File: config.mk
export PLATFORM = ihp-sg13g2
export DESIGN_NAME = bcd_down_timer
export DESIGN_NICKNAME = d
export VERILOG_FILES = /design/src/rtl/bcd_down_timer.sv
export SDC_FILE = /design/constraint.sdc
export NUM_CORES = 1
export LEC_CHECK = 0
export ABC_CLOCK_PERIOD_IN_PS = 2200
export BUFFER_PORTS_ARGS = -buffer_cell sg13g2_buf_1
export CAP_MARGIN = 20
export CORE_MARGIN = 20
export CORE_UTILIZATION = 40
export CTS_BUF_LIST = sg13g2_buf_8
export CTS_CLUSTER_SIZE = 7
export DETAILED_ROUTE_END_ITERATION = 8
export MAX_ROUTING_LAYER = Metal4
export PLACE_DENSITY = 0.74
export SLEW_MARGIN = 20
export SYNTH_ARGS = -nofsm -noshare
export SYNTH_HDL_FRONTEND = slang
export SYNTH_SLANG_ARGS = --single-unit
export TNS_END_PERCENT = 5
File: constraint.sdc
create_clock -name clock -period 2.2 [get_ports clock]
set_input_delay 0.22 -clock clock [delete_from_list [all_inputs] [get_ports clock]]
set_output_delay 0.22 -clock clock [all_outputs]
set_load 0.1 [all_outputs]
File: src/rtl/bcd_down_timer.sv
// bcd_down_timer: multi-digit BCD countdown timer.
// A packed BCD preset is loaded through a valid/ready handshake. While
// running, each tick strobe decrements the count by one BCD step. Reaching
// zero raises a single-cycle done pulse.
module bcd_down_timer #(
    parameter int unsigned DIGITS = 4
) (
    input  logic                  clock,
    input  logic                  reset,
    input  logic                  load_valid,
    output logic                  load_ready,
    input  logic [4*DIGITS-1:0]   load_value,
    output logic                  load_error,
    input  logic                  start,
    input  logic                  pause,
    input  logic                  tick,
    output logic [4*DIGITS-1:0]   count,
    output logic                  running,
    output logic                  done
);

    localparam int unsigned W = 4 * DIGITS;

    typedef enum logic [2:0] {
        S_IDLE,
        S_ARMED,
        S_RUN,
        S_PAUSED,
        S_EXPIRED
    } state_t;

    state_t         state_q, state_d;
    logic [W-1:0]   count_q, count_d;
    logic           done_q, done_d;
    logic           err_q, err_d;
    logic           running_q;

    logic           load_accept;
    logic           preset_ok;
    logic           count_is_zero;
    logic           count_is_one;
    logic [W-1:0]   count_dec;

    // True when every nibble of the value is a legal decimal digit.
    function automatic logic bcd_is_valid(input logic [W-1:0] v);
        logic ok;
        ok = 1'b1;
        for (int unsigned i = 0; i < DIGITS; i++) begin
            if (v[4*i +: 4] > 4'd9) begin
                ok = 1'b0;
            end
        end
        return ok;
    endfunction

    // BCD subtract-one: zero digits become 9 and pass the borrow upward;
    // the first nonzero digit absorbs it and higher digits are untouched.
    function automatic logic [W-1:0] bcd_decrement(input logic [W-1:0] v);
        logic [W-1:0] r;
        logic         borrow;
        r      = v;
        borrow = 1'b1;
        for (int unsigned i = 0; i < DIGITS; i++) begin
            if (borrow) begin
                if (v[4*i +: 4] == 4'd0) begin
                    r[4*i +: 4] = 4'd9;
                end else begin
                    r[4*i +: 4] = v[4*i +: 4] - 4'd1;
                    borrow      = 1'b0;
                end
            end
        end
        return r;
    endfunction

    // Handshake readiness is a pure decode of the state register, so an
    // asynchronous reset raises it immediately.
    always_comb begin
        load_ready = 1'b0;
        case (state_q)
            S_IDLE, S_ARMED, S_EXPIRED: load_ready = 1'b1;
            default:                    load_ready = 1'b0;
        endcase
    end

    // Derived conditions used by the next-state logic.
    always_comb begin
        load_accept   = load_valid & load_ready;
        preset_ok     = bcd_is_valid(load_value);
        count_is_zero = (count_q == '0);
        count_is_one  = (count_q == W'(1));
        count_dec     = bcd_decrement(count_q);
    end

    // Next-state, next-count and pulse generation.
    // A handshake in ARMED (accepted or rejected) takes precedence over start.
    always_comb begin
        state_d = state_q;
        count_d = count_q;
        done_d  = 1'b0;
        err_d   = 1'b0;

        if (load_accept) begin
            if (preset_ok) begin
                count_d = load_value;
                state_d = S_ARMED;
            end else begin
                // Back-to-back rejects must not stretch the error pulse.
                err_d = ~err_q;
            end
        end else begin
            case (state_q)
                S_ARMED: begin
                    if (start) begin
                        if (count_is_zero) begin
                            state_d = S_EXPIRED;
                            done_d  = 1'b1;
                        end else begin
                            state_d = S_RUN;
                        end
                    end
                end
                S_RUN: begin
                    if (pause) begin
                        state_d = S_PAUSED;
                    end else if (tick) begin
                        count_d = count_dec;
                        if (count_is_one) begin
                            state_d = S_EXPIRED;
                            done_d  = 1'b1;
                        end
                    end
                end
                S_PAUSED: begin
                    if (!pause) begin
                        state_d = S_RUN;
                    end
                end
                default: begin
                    state_d = state_q;
                end
            endcase
        end
    end

    // State, count and registered status outputs.
    always_ff @(posedge clock or posedge reset) begin
        if (reset) begin
            state_q   <= S_IDLE;
            count_q   <= '0;
            done_q    <= 1'b0;
            err_q     <= 1'b0;
            running_q <= 1'b0;
        end else begin
            state_q   <= state_d;
            count_q   <= count_d;
            done_q    <= done_d;
            err_q     <= err_d;
            running_q <= (state_d == S_RUN);
        end
    end

    // Output port drive.
    always_comb begin
        count      = count_q;
        running    = running_q;
        done       = done_q;
        load_error = err_q;
    end

endmodule

**After elaboration in Yosys (flattened, before gate mapping)**

Cells that the tools add are included.

- Bits in registers: 22
- Bits in latches: 0
- Memory bits (writable): 0
- Bits in read-only memories: 0
- Input port bits: 22
- Word-level logic and storage cells: 82
- Memories kept: 0

- $add $sub $neg: 4
- Multipliers: 0
- Div/mod/pow operators: 0
- Order comparisons: 4
- Equal/unequal tests: 8
- Shift-type cells: 0
- Muxes and demuxes: 40
- Bitwise logic cells: 2
- Reductions and logical operators: 16

Operators by type and width:

| cell | number |
|---|---|
| 16-bit two-way mux | 5 |
| 4-bit two-way mux | 7 |
| 3-bit two-way mux | 8 |
| 1-bit two-way mux | 18 |
| 16-bit by 1-bit == test with 1-bit output (second input constant) | 1 |
| 4-bit > comparator (second input constant) | 4 |
| 16-bit logical NOT | 1 |
| 4-bit logical NOT | 4 |
| 4-bit by 1-bit subtractor with 4-bit output (second input constant) | 4 |
| 5-bit AND reduction | 3 |
| 2-bit nonzero test | 5 |
| 3-bit by 2-bit == test with 1-bit output (second input constant) | 3 |
| 3-bit case mux with 3 select lines | 1 |
| 2-bit by 1-bit != test with 1-bit output (second input constant) | 2 |
| 4-bit AND reduction | 1 |
| 3-bit by 1-bit == test with 1-bit output (second input constant) | 1 |
| 3-bit == test (second input constant) | 1 |
| 3-bit logical NOT | 1 |
| 3-bit OR reduction | 1 |
| 1-bit case mux with 2 select lines | 1 |
| 1-bit bitwise AND | 1 |
| 1-bit inverter | 1 |

**Depth between registers and ports, before layout**

Gate-level depths: netlist (run 1).

- Word-level depth: 9
- Gate-level depth with buffers: 7
- Depth with buffers taken out: 5

**Worst setup path before layout (run 1)**

OpenSTA, ideal clock, no wires.

- Kind: register to register
- From: register state_q[0]
- To: register count_q[10] (netlist: count[10])
- Data arrival time: 1199 ps
- Data required time: 2069 ps
- Setup slack: 870 ps
- Stages on the path, launching flop included: 8
- Period minus slack after synthesis: 1330 ps
- Cells stage by stage: dfrbpq_1 -> a21oi_2 -> and2_1 -> buf_4 -> buf_8 -> buf_2 -> a22oi_1 -> o21ai_1

- Longest elaborated chain between the ends: 6
- Elaborated cells between the ends (all ways): 14

RTL lines:

| item | RTL line | text |
|---|---|---|
| start: declaration | 32 | `state_t state_q, state_d;` |
| start signal: assignment | 155 | `state_q <= state_d;` |
| 3-bit by 1-bit == test with 1-bit output, or another cell as far along | 80 | `case (state_q)` |
| 3-bit OR reduction * | 80 |  |
| 1-bit two-way mux * | 80 |  |
| via load_ready | 11 | `output logic load_ready,` |
| 1-bit bitwise AND * | 88 | `load_accept = load_valid & load_ready;` |
| 2-bit by 1-bit != test with 1-bit output (no source line) / 2-bit nonzero test (equally long branches) | -- |  |
| 5-bit AND reduction (no source line) | -- |  |
| end signal: assignment | 156 | `count_q <= count_d;` |
| end: declaration | 33 | `logic [W-1:0] count_q, count_d;` |

Mark *: on every way through the listed nets, which the timed path passes. The rest lies on a longest branch.
A chain may end at the register's enable or synchronous reset.

**Worst setup path in the final report (run 1)**

- From: register state_q[0]
- To: register count_q[10] (netlist: count[10])

- Longest elaborated chain between the ends: 6
- Elaborated cells between the ends (all ways): 14

RTL lines:

| item | RTL line |
|---|---|
| 3-bit by 1-bit == test with 1-bit output, or another cell as far along | 80 |
| 3-bit OR reduction | 80 |
| 1-bit two-way mux | 80 |
| 1-bit bitwise AND | 88 |
| 2-bit by 1-bit != test with 1-bit output (no source line) / 2-bit nonzero test (equally long branches) | -- |
| 5-bit AND reduction (no source line) | -- |

Parallel ways exist; a longest one is shown, timed or not.

==> run summary, run 1 <==
status -> finished, final reports clean
CTS sink cnt -> 22
post-route setup slack -> 0.865 ns
Max Transition Viols Final -> 0
reg-to-reg endpoint -> count[10]
port buffer count -> 41
RSZ-0062 raised after global routing -> false
Core Area -> 0.00595 mm^2
cells after synthesis -> 168
peak supply drop -> 0.00425 V
clock tree buffer depth -> 2
Hold Path Class -> flop to flop
Clock transition at path regs -> 0.03 ns
All-Layer GR Usage -> 7.18%
GP Congestion -> 0.627
DRC viols -> 0
Clock Latency Late Sink -> 0.14 ns
Hold-fix buffers, CTS -> 0
tap cells -> 0
Avg Synthesized Cell Area -> 14.9 um^2
sw power -> 1.03 mW
WP data required -> 2.21 ns
initial antenna violation count -> 0
H-Tree Level Count -> 2
Rel. slew slack -> 83.2%
Crit Path Category -> flop to flop
Setup crit end -> count[10]
Final min period -> 1.34 ns
Logic pwr share -> 46.3%
TritonCTS clock tree -> built
Die X -> 119 um
Top Ports -> 42
Inserted Diodes -> 0
crit path max fanout -> 8
FF-to-FF path depth -> 7
share of cells above drive strength 1 -> 5.09%
register share of total power -> 41.4%
CP Capture Type -> flop
Max-cap violations -> 0
post-DR wirelength/cell -> 24.0 um
setup TNS after final layout -> 0 ns
DIE AREA -> 0.0142 mm^2
vias in the first global route -> 1358
Clk pwr share -> 12.3%
top cell type's share of synthesized area -> 43.2%
Final period util -> 60.7%
final setup vio count -> 0
layout net count -> 238
Pint -> 1.16 mW
startpoint types -> flop
crit path DAT -> 1.34 ns
Worst Tran Pin Value -> 0.422 ns
DR vias -> 1358
gr ovfl total -> 0
R2R Path Start -> state_q[0]
sequential area share after synthesis -> 43.2%
standard-cell row count -> 20
Hold Violations, Final -> 0
root buffer cell -> buf_8
Place WS -> 0.857 ns
Setup Fix Bufs, Post-CTS -> 0
first-pass GRT wire length -> 8070 um
Post-DRT Antenna Nets -> 0
flop-to-flop setup slack -> 0.86 ns
Yosys warning total -> 1
1st-iter DRT viols -> 66
largest net degree at the start of global routing -> 9
Top FF cell, synth -> dfrbpq_1
Achievable Freq -> 749 MHz
PostCTS Resize Cnt -> 0
leakage power -> 202 nW
Area Growth Syn to Fin -> 14.6%
cts bufs inserted -> 5
via/cell ratio -> 6.29
area leader, netlist -> dfrbpq_1
syn nets -> 190
First-pass DRT Iterations -> 4
switch share -> 47.1%
Initial Util -> 41.9%
final HPWL from detailed placement -> 4220 um
Netlist Area Pre-Place -> 0.00249 mm^2
synth top area cells -> dfrbpq_1 (43%), o21ai_1 (11%), a21oi_1 (6.2%)
Synth cell types -> 30
PD cells -> 766 mW/mm^2
Yosys reg bits -> 22
WL final -> 5190 um
max-fanout violation count -> 0
Clock Skews -> 0.00242 ns
Critical Path Source -> state_q[0]
Die H -> 119 um
==> critical path, cell delays in order, from the launching register on <==
cell,delay [ns]
dfrbpq_1,0.22
a21oi_2,0.09
and2_1,0.11
buf_1,0.15
buf_1,0.16
nor4_1,0.23
a22oi_1,0.13
o21ai_1,0.10
==> synthesized netlist by cell type, types with 2 or more instances <==
cell	instances
a21o_1	2
a21oi_1	17
a22oi_1	11
and2_1	4
and3_1	3
and4_1	2
buf_2	4
buf_4	3
buf_8	2
dfrbpq_1	22
inv_1	11
mux2_1	2
nand2_1	4
nand3_1	5
nand4_1	3
nor2_1	16
nor2b_1	4
nor3_1	8
nor4_1	4
o21ai_1	30
or2_1	2
==> cells in the final DEF (no fill, tap or decap) <==
cell	count
a21oi_1	17
and2_1	4
dfrbpq_1	22
and3_2	1
a21oi_2	1
and3_1	3
a21o_1	2
o21ai_1	30
buf_1	51
inv_1	13
nor3_1	8
a21o_2	1
nand4_1	3
nor2_1	16
buf_8	5
nor4_1	4
or2_1	2
nand3_1	5
nor4_2	1
or4_1	1
or3_1	1
nand2_1	4
nor2b_1	4
nor3_2	1
and4_1	2
a22oi_1	11
nor2_2	1
mux2_1	2
==> stage by stage <==
step | power, mW | instances | hold slack [ns] | cell area (um^2) | utilization (%)
after global routing | 2.31 | 216 | 0.264 | 2860 | 48.0
after detailed placement | 1.93 | 209 | 0.249 | 2730 | 45.9
after global placement | 1.92 | 209 | 0.270 | 2730 | 45.9
after CTS | 2.20 | 216 | 0.263 | 2860 | 48.0
after floorplan | 1.76 | 168 | 0.342 | 2490 | -
final | 2.19 | 216 | 0.258 | 2860 | 48.0
==> flip-flops by register name, summed over array words and instances, names as in the netlist <==
name,flops
state_q,3
running,1
done,1
count,16
load_error,1
==> worst min-delay path by stage <==
stage,startpoint,endpoint,cells after the start
after floorplan,state_q[1],state_q[1],2
after global placement,load_error,load_error,1
after detailed placement,load_error,load_error,1
after CTS,load_value[8],count[8],3
after global routing,load_value[8],count[8],3
final,load_error,load_error,1
==> logic make-up after synthesis <==
| kind of cell | after synthesis | share of synthesized area [%] |
|---|---|---|
| AO/OA/AOI/OAI | 62 | 24.1 |
| buffers and inverters | 21 | 7.78 |
| multiplexers | 2 | 1.45 |
| flip-flops | 22 | 43.2 |
| AND/OR/NAND/NOR | 61 | 23.5 |
==> layer usage <==
metal,routed length [um],global-route usage [%],vias up,part of all wire [%]
Metal1,-,-,721,-
Metal2,2660,13.2,607,51
Metal3,2360,8.03,30,46
Metal4,162,0,0,3.1
Metal5,0,-,-,0
==> layout make-up <==
type | count | area [um^2]
Inverter | 11 | 59.9
Clock buffer | 5 | 118
Fill cell | 374 | 3090
Multi-Input combinational cell | 125 | 1220
Timing Repair Buffer | 51 | 370
Sequential cell | 22 | 1080
Clock inverter | 2 | 10.9
==> power by group through the flow <==
stage	sequential (mW)	combinational [mW]	clock, mW
after floorplan	1.36	0.393	0
after global placement	0.912	1.01	0
after detailed placement	0.912	1.02	0
after CTS	0.910	1.02	0.274
after global routing	0.930	1.09	0.292
final	0.908	1.01	0.269
(Power assumes the default switching activity.)
==> run 2: changes to the inputs <==
--- a/config.mk
+++ b/config.mk
@@ -5,7 +5,7 @@
 export SDC_FILE = /design/constraint.sdc
 export NUM_CORES = 1
 export LEC_CHECK = 0
-export ABC_CLOCK_PERIOD_IN_PS = 2200
+export ABC_CLOCK_PERIOD_IN_PS = 1200
 export BUFFER_PORTS_ARGS = -buffer_cell sg13g2_buf_1
 export CAP_MARGIN = 20
 export CORE_MARGIN = 20
@@ -14,7 +14,7 @@
 export CTS_CLUSTER_SIZE = 7
 export DETAILED_ROUTE_END_ITERATION = 8
 export MAX_ROUTING_LAYER = Metal4
-export PLACE_DENSITY = 0.74
+export PLACE_DENSITY = 0.77
 export SLEW_MARGIN = 20
 export SYNTH_ARGS = -nofsm -noshare
 export SYNTH_HDL_FRONTEND = slang
==> constraint.sdc (replaced) <==
create_clock -name clock -period 1.2 [get_ports clock]
set_input_delay 0.12 -clock clock [delete_from_list [all_inputs] [get_ports clock]]
set_output_delay 0.12 -clock clock [all_outputs]
set_load 0.1 [all_outputs]
==> run summary, run 2 (synthesis gave the netlist of run 1 again) <==
peak supply drop -> 0.00783 V
fin util -> 50.6%
Inserted Diodes -> 0
CTS sink cnt -> 22
TritonCTS clock tree -> built
Clock Skews -> 0.00260 ns
WL final -> 5350 um
Clock transition at path regs -> 0.03 ns
gr ovfl total -> 0
Clock Latency Late Sink -> 0.14 ns
Rel. slew slack -> 82.9%
standard-cell row count -> 20
share of cells above drive strength 1 -> 12.1%
clock tree buffer depth -> 2
leakage power -> 193 nW
GP Congestion -> 0.650
crit-path cells -> a21oi_2, and2_1, buf_1, buf_1, nor3_1, a21oi_1, a22oi_1
Crit Path Category -> flop to flop
CP Capture Type -> flop
WP data required -> 1.22 ns
H-Tree Level Count -> 2
setup TNS after final layout -> 0 ns
Initial Util -> 41.9%
first-pass GRT wire length -> 8450 um
placed cell count -> 223
cts bufs inserted -> 5
Top Ports -> 42
1st-iter DRT viols -> 39
max incr delay on CP -> 0.20 ns
final HPWL from detailed placement -> 4340 um
crit path max fanout -> 8
post-route setup slack -> 0.0784 ns
final instance area -> 0.00301 mm^2
Core Area -> 0.00595 mm^2
Largest register FFs -> 16
Area Growth Syn to Fin -> 20.7%
Metal4 Wirelength -> 170 um
port buffer count -> 41
Post-DRT Antenna Nets -> 0
RSZ-0062 raised after global routing -> false
via/cell ratio -> 6.06
FILL cells -> 378
Final min period -> 1.12 ns
power after layout -> 4.14 mW
Die H -> 119 um
WL Metal2 -> 2740 um
status -> finished, final reports clean
initial antenna violation count -> 0
Metal3 WL -> 2440 um
Finished Layout Cells -> 232
First-pass DRT Iterations -> 4
crit path DAT -> 1.14 ns
final setup vio count -> 0
tap cells -> 0
root buffer cell -> buf_8
slowest stage cell, crit path -> dfrbpq_2
worst hold slack -> 0.179 ns
DR vias -> 1407
Hold-fix buffers, CTS -> 0
DRC viols -> 0
startpoint types -> flop
layout net count -> 253
Final period util -> 93.5%
Die X -> 119 um
Worst Tran Pin Value -> 0.428 ns
commonest non-fill, non-tap cell in the layout -> buf_1
All-Layer GR Usage -> 7.42%
post-DR wirelength/cell -> 23.0 um
Max-cap violations -> 0
CP dominant cell by count -> buf_1
DIE AREA -> 0.0142 mm^2
Place WS -> 0.0864 ns
Hold Path Class -> input port to flop
Max Transition Viols Final -> 0
largest net degree at the start of global routing -> 9
Achievable Freq -> 892 MHz
placed cell area -> 0.00286 mm^2
PD cells -> 1380 mW/mm^2
max-fanout violation count -> 0
vias in the first global route -> 1456
Hold Violations, Final -> 0
most frequent cells in the layout -> buf_1 (58), o21ai_1 (30), a21oi_1 (17)
run 2: cell types whose count changed in the layout (fill, tap and decap cells not counted), moves of 7 or more:
| cell | delta |
|---|---|
| dfrbpq_2 | +8 |
| buf_2 | +7 |
| buf_1 | +7 |
| dfrbpq_1 | -8 |
run 2: path summary, 6_finish.rpt:
| kind | cells past startpoint | startpoint | end | slack, ns |
|---|---|---|---|---|
| worst max-delay path | 7 | state_q[1] | count[6] | 0.08 |
| worst min-delay path | 3 | load_value[8] | count[8] | 0.18 |
| worst max register to register | 7 | state_q[1] | count[6] | 0.08 |
| worst min register to register | 1 | load_error | load_error | 0.26 |
| max in group asynchronous | 3 | reset | count[3] | 0.58 |
| min in group asynchronous | 2 | reset | count[14] | 0.32 |
run 2: area by class of cell:
class	instances	area, um^2	area share, %
inverter	11	59.9	1.99
timing repair buffer	66	499	16.6
clock buffer	5	118	3.92
sequential	22	1090	36.3
clock inverter	3	16.3	0.542
multi-input combinational	125	1230	40.7
run 2: timing repair:
action	4_1_cts	5_1_grt
endpoints found under the hold margin	0	0
setup buffers	0	1
gates resized for setup	0	1
endpoints found under the setup margin	0	3
run 2: worst max-delay path, delay by kind of cell, from the launching register on:
kind / cells / cell delay, ns
AO/OA/AOI/OAI: 3 / 0.26
buffers and inverters: 2 / 0.30
flip-flops: 1 / 0.20
AND/OR/NAND/NOR: 2 / 0.24
run 2: where the power goes:
part	internal, mW	switching, mW	total (mW)
Clock	0.314	0.184	0.499
Sequential	1.44	0.191	1.63
Combinational	0.468	1.55	2.01
Total	2.22	1.92	4.14
run 2: per-layer routing:
layer / track usage [%] / up-vias / part of all wire (%)
Metal1: - / 755 / -
Metal2: 12.9 / 617 / 51
Metal3: 8.89 / 35 / 46
Metal4: 0 / 0 / 3.2
Metal5: - / - / 0
==> run 3: changes to the inputs <==
--- a/config.mk
+++ b/config.mk
@@ -5,16 +5,15 @@
 export SDC_FILE = /design/constraint.sdc
 export NUM_CORES = 1
 export LEC_CHECK = 0
-export ABC_CLOCK_PERIOD_IN_PS = 1200
 export BUFFER_PORTS_ARGS = -buffer_cell sg13g2_buf_1
 export CAP_MARGIN = 20
 export CORE_MARGIN = 20
-export CORE_UTILIZATION = 40
+export CORE_UTILIZATION = 49
 export CTS_BUF_LIST = sg13g2_buf_8
 export CTS_CLUSTER_SIZE = 7
 export DETAILED_ROUTE_END_ITERATION = 8
 export MAX_ROUTING_LAYER = Metal4
-export PLACE_DENSITY = 0.77
+export PLACE_DENSITY = 0.9
 export SLEW_MARGIN = 20
 export SYNTH_ARGS = -nofsm -noshare
 export SYNTH_HDL_FRONTEND = slang
==> run summary, run 3 (synthesis gave the netlist of run 1 again) <==
Largest register FFs -> 16
Post-DRT Antenna Nets -> 0
first-pass GRT wire length -> 8860 um
Clock Latency Late Sink -> 0.14 ns
Achievable Freq -> 884 MHz
Max Transition Viols Final -> 0
peak supply drop -> 0.0111 V
1st-iter DRT viols -> 155
TritonCTS clock tree -> built
port buffer count -> 41
standard-cell row count -> 18
Top Ports -> 42
power after layout -> 4.19 mW
status -> finished, final reports clean
max-fanout violation count -> 0
Inserted Diodes -> 0
CTS sink cnt -> 22
sw power -> 1.97 mW
placed cell area -> 0.00286 mm^2
Hold Violations, Final -> 0
crit path DAT -> 1.15 ns
Hold Path Class -> input port to flop
cts bufs inserted -> 5
post-route setup slack -> 0.0689 ns
Clock Skews -> 0.00352 ns
most frequent cells in the layout -> buf_1 (64), o21ai_1 (30), a21oi_1 (17)
Final period util -> 94.3%
via/cell ratio -> 6.27
startpoint types -> flop
PD cells -> 1390 mW/mm^2
DR vias -> 1462
CP Capture Type -> flop
gr ovfl total -> 0
Final min period -> 1.13 ns
Die H -> 111 um
register share of total power -> 38.9%
leakage power -> 124 nW
Rel. slew slack -> 82.8%
Crit Path Category -> flop to flop
Clock transition at path regs -> 0.03 ns
RSZ-0062 raised after global routing -> false
GP Congestion -> 0.659
Hold-fix buffers, CTS -> 0
Pint -> 2.22 mW
Area Growth Syn to Fin -> 21.2%
Clk pwr share -> 12.0%
commonest non-fill, non-tap cell in the layout -> buf_1
crit path max fanout -> 6
H-Tree Level Count -> 2
Worst Tran Pin Value -> 0.432 ns
post-DR wirelength/cell -> 23.6 um
First-pass DRT Iterations -> 4
WL final -> 5500 um
share of cells above drive strength 1 -> 11.2%
Initial Util -> 51.6%
Max-cap violations -> 0
initial antenna violation count -> 0
layout net count -> 254
final instance area -> 0.00302 mm^2
All-Layer GR Usage -> 9.13%
tap cells -> 0
Logic pwr share -> 49.1%
Die X -> 111 um
final HPWL from detailed placement -> 4470 um
clock tree buffer depth -> 2
WP data required -> 1.22 ns
Core Area -> 0.00483 mm^2
Place WS -> 0.0752 ns
largest net degree at the start of global routing -> 9
DRC viols -> 0
DIE AREA -> 0.0124 mm^2
vias in the first global route -> 1460
root buffer cell -> buf_8
final setup vio count -> 0
switch share -> 47.0%
run 3: worst max-delay path, stage by stage (launching register included):
cell,delay [ns]
dfrbpq_2,0.21
nor3_2,0.18
and3_1,0.18
a22oi_1,0.11
buf_1,0.15
o21ai_1,0.11
o21ai_1,0.06
run 3: layer usage:
metal,wire length [um],track usage [%],vias up
Metal1,-,-,750
Metal2,2860,17.1,676
Metal3,2470,9.96,36
Metal4,167,0,0
Metal5,0,-,-
run 3: final timing paths:
kind / startpoint / to / slack (ns) / cells past startpoint
max in group asynchronous: reset / count[6] / 0.72 / 3
min in group asynchronous: reset / count[9] / 0.41 / 3
min reg2reg: load_error / load_error / 0.26 / 1
max: count[1] / count[9] / 0.07 / 6
max reg2reg: count[1] / count[9] / 0.07 / 6
min: load_value[0] / count[0] / 0.18 / 3
run 3: timing repair:
| action | in CTS | in global routing |
|---|---|---|
| resized for setup | 0 | 3 |
| setup buffers | 0 | 2 |
| setup endpoints to repair | 0 | 12 |
run 3: power groups by stage:
stage / Clock [mW] / Sequential (mW) / Combinational [mW]
after detailed placement: 0 / 1.63 / 2.02
after global placement: 0 / 1.62 / 2.00
after global routing: 0.545 / 1.66 / 2.20
after CTS: 0.510 / 1.62 / 2.03
final: 0.503 / 1.63 / 2.06
after floorplan: 0 / 2.53 / 0.740
run 3: stage by stage:
stage / TNS (ns) / util [%] / instances / hold WS (ns)
floorplan: -1.07 / - / 168 / 0.247
CTS: 0 / 62.0 / 231 / 0.180
global route: 0 / 62.5 / 233 / 0.178
global placement: 0 / 59.2 / 223 / 0.248
finish: 0 / 62.5 / 233 / 0.185
detailed placement: 0 / 59.2 / 223 / 0.252
run 3: final cells by class:
class                           count  area [um^2]
Clock buffer                        5          118
Sequential cell                    22         1090
Timing Repair Buffer               67          497
Inverter                           11         59.9
Multi-Input combinational cell    125         1240
Clock inverter                      3         16.3
Fill cell                         282         1810
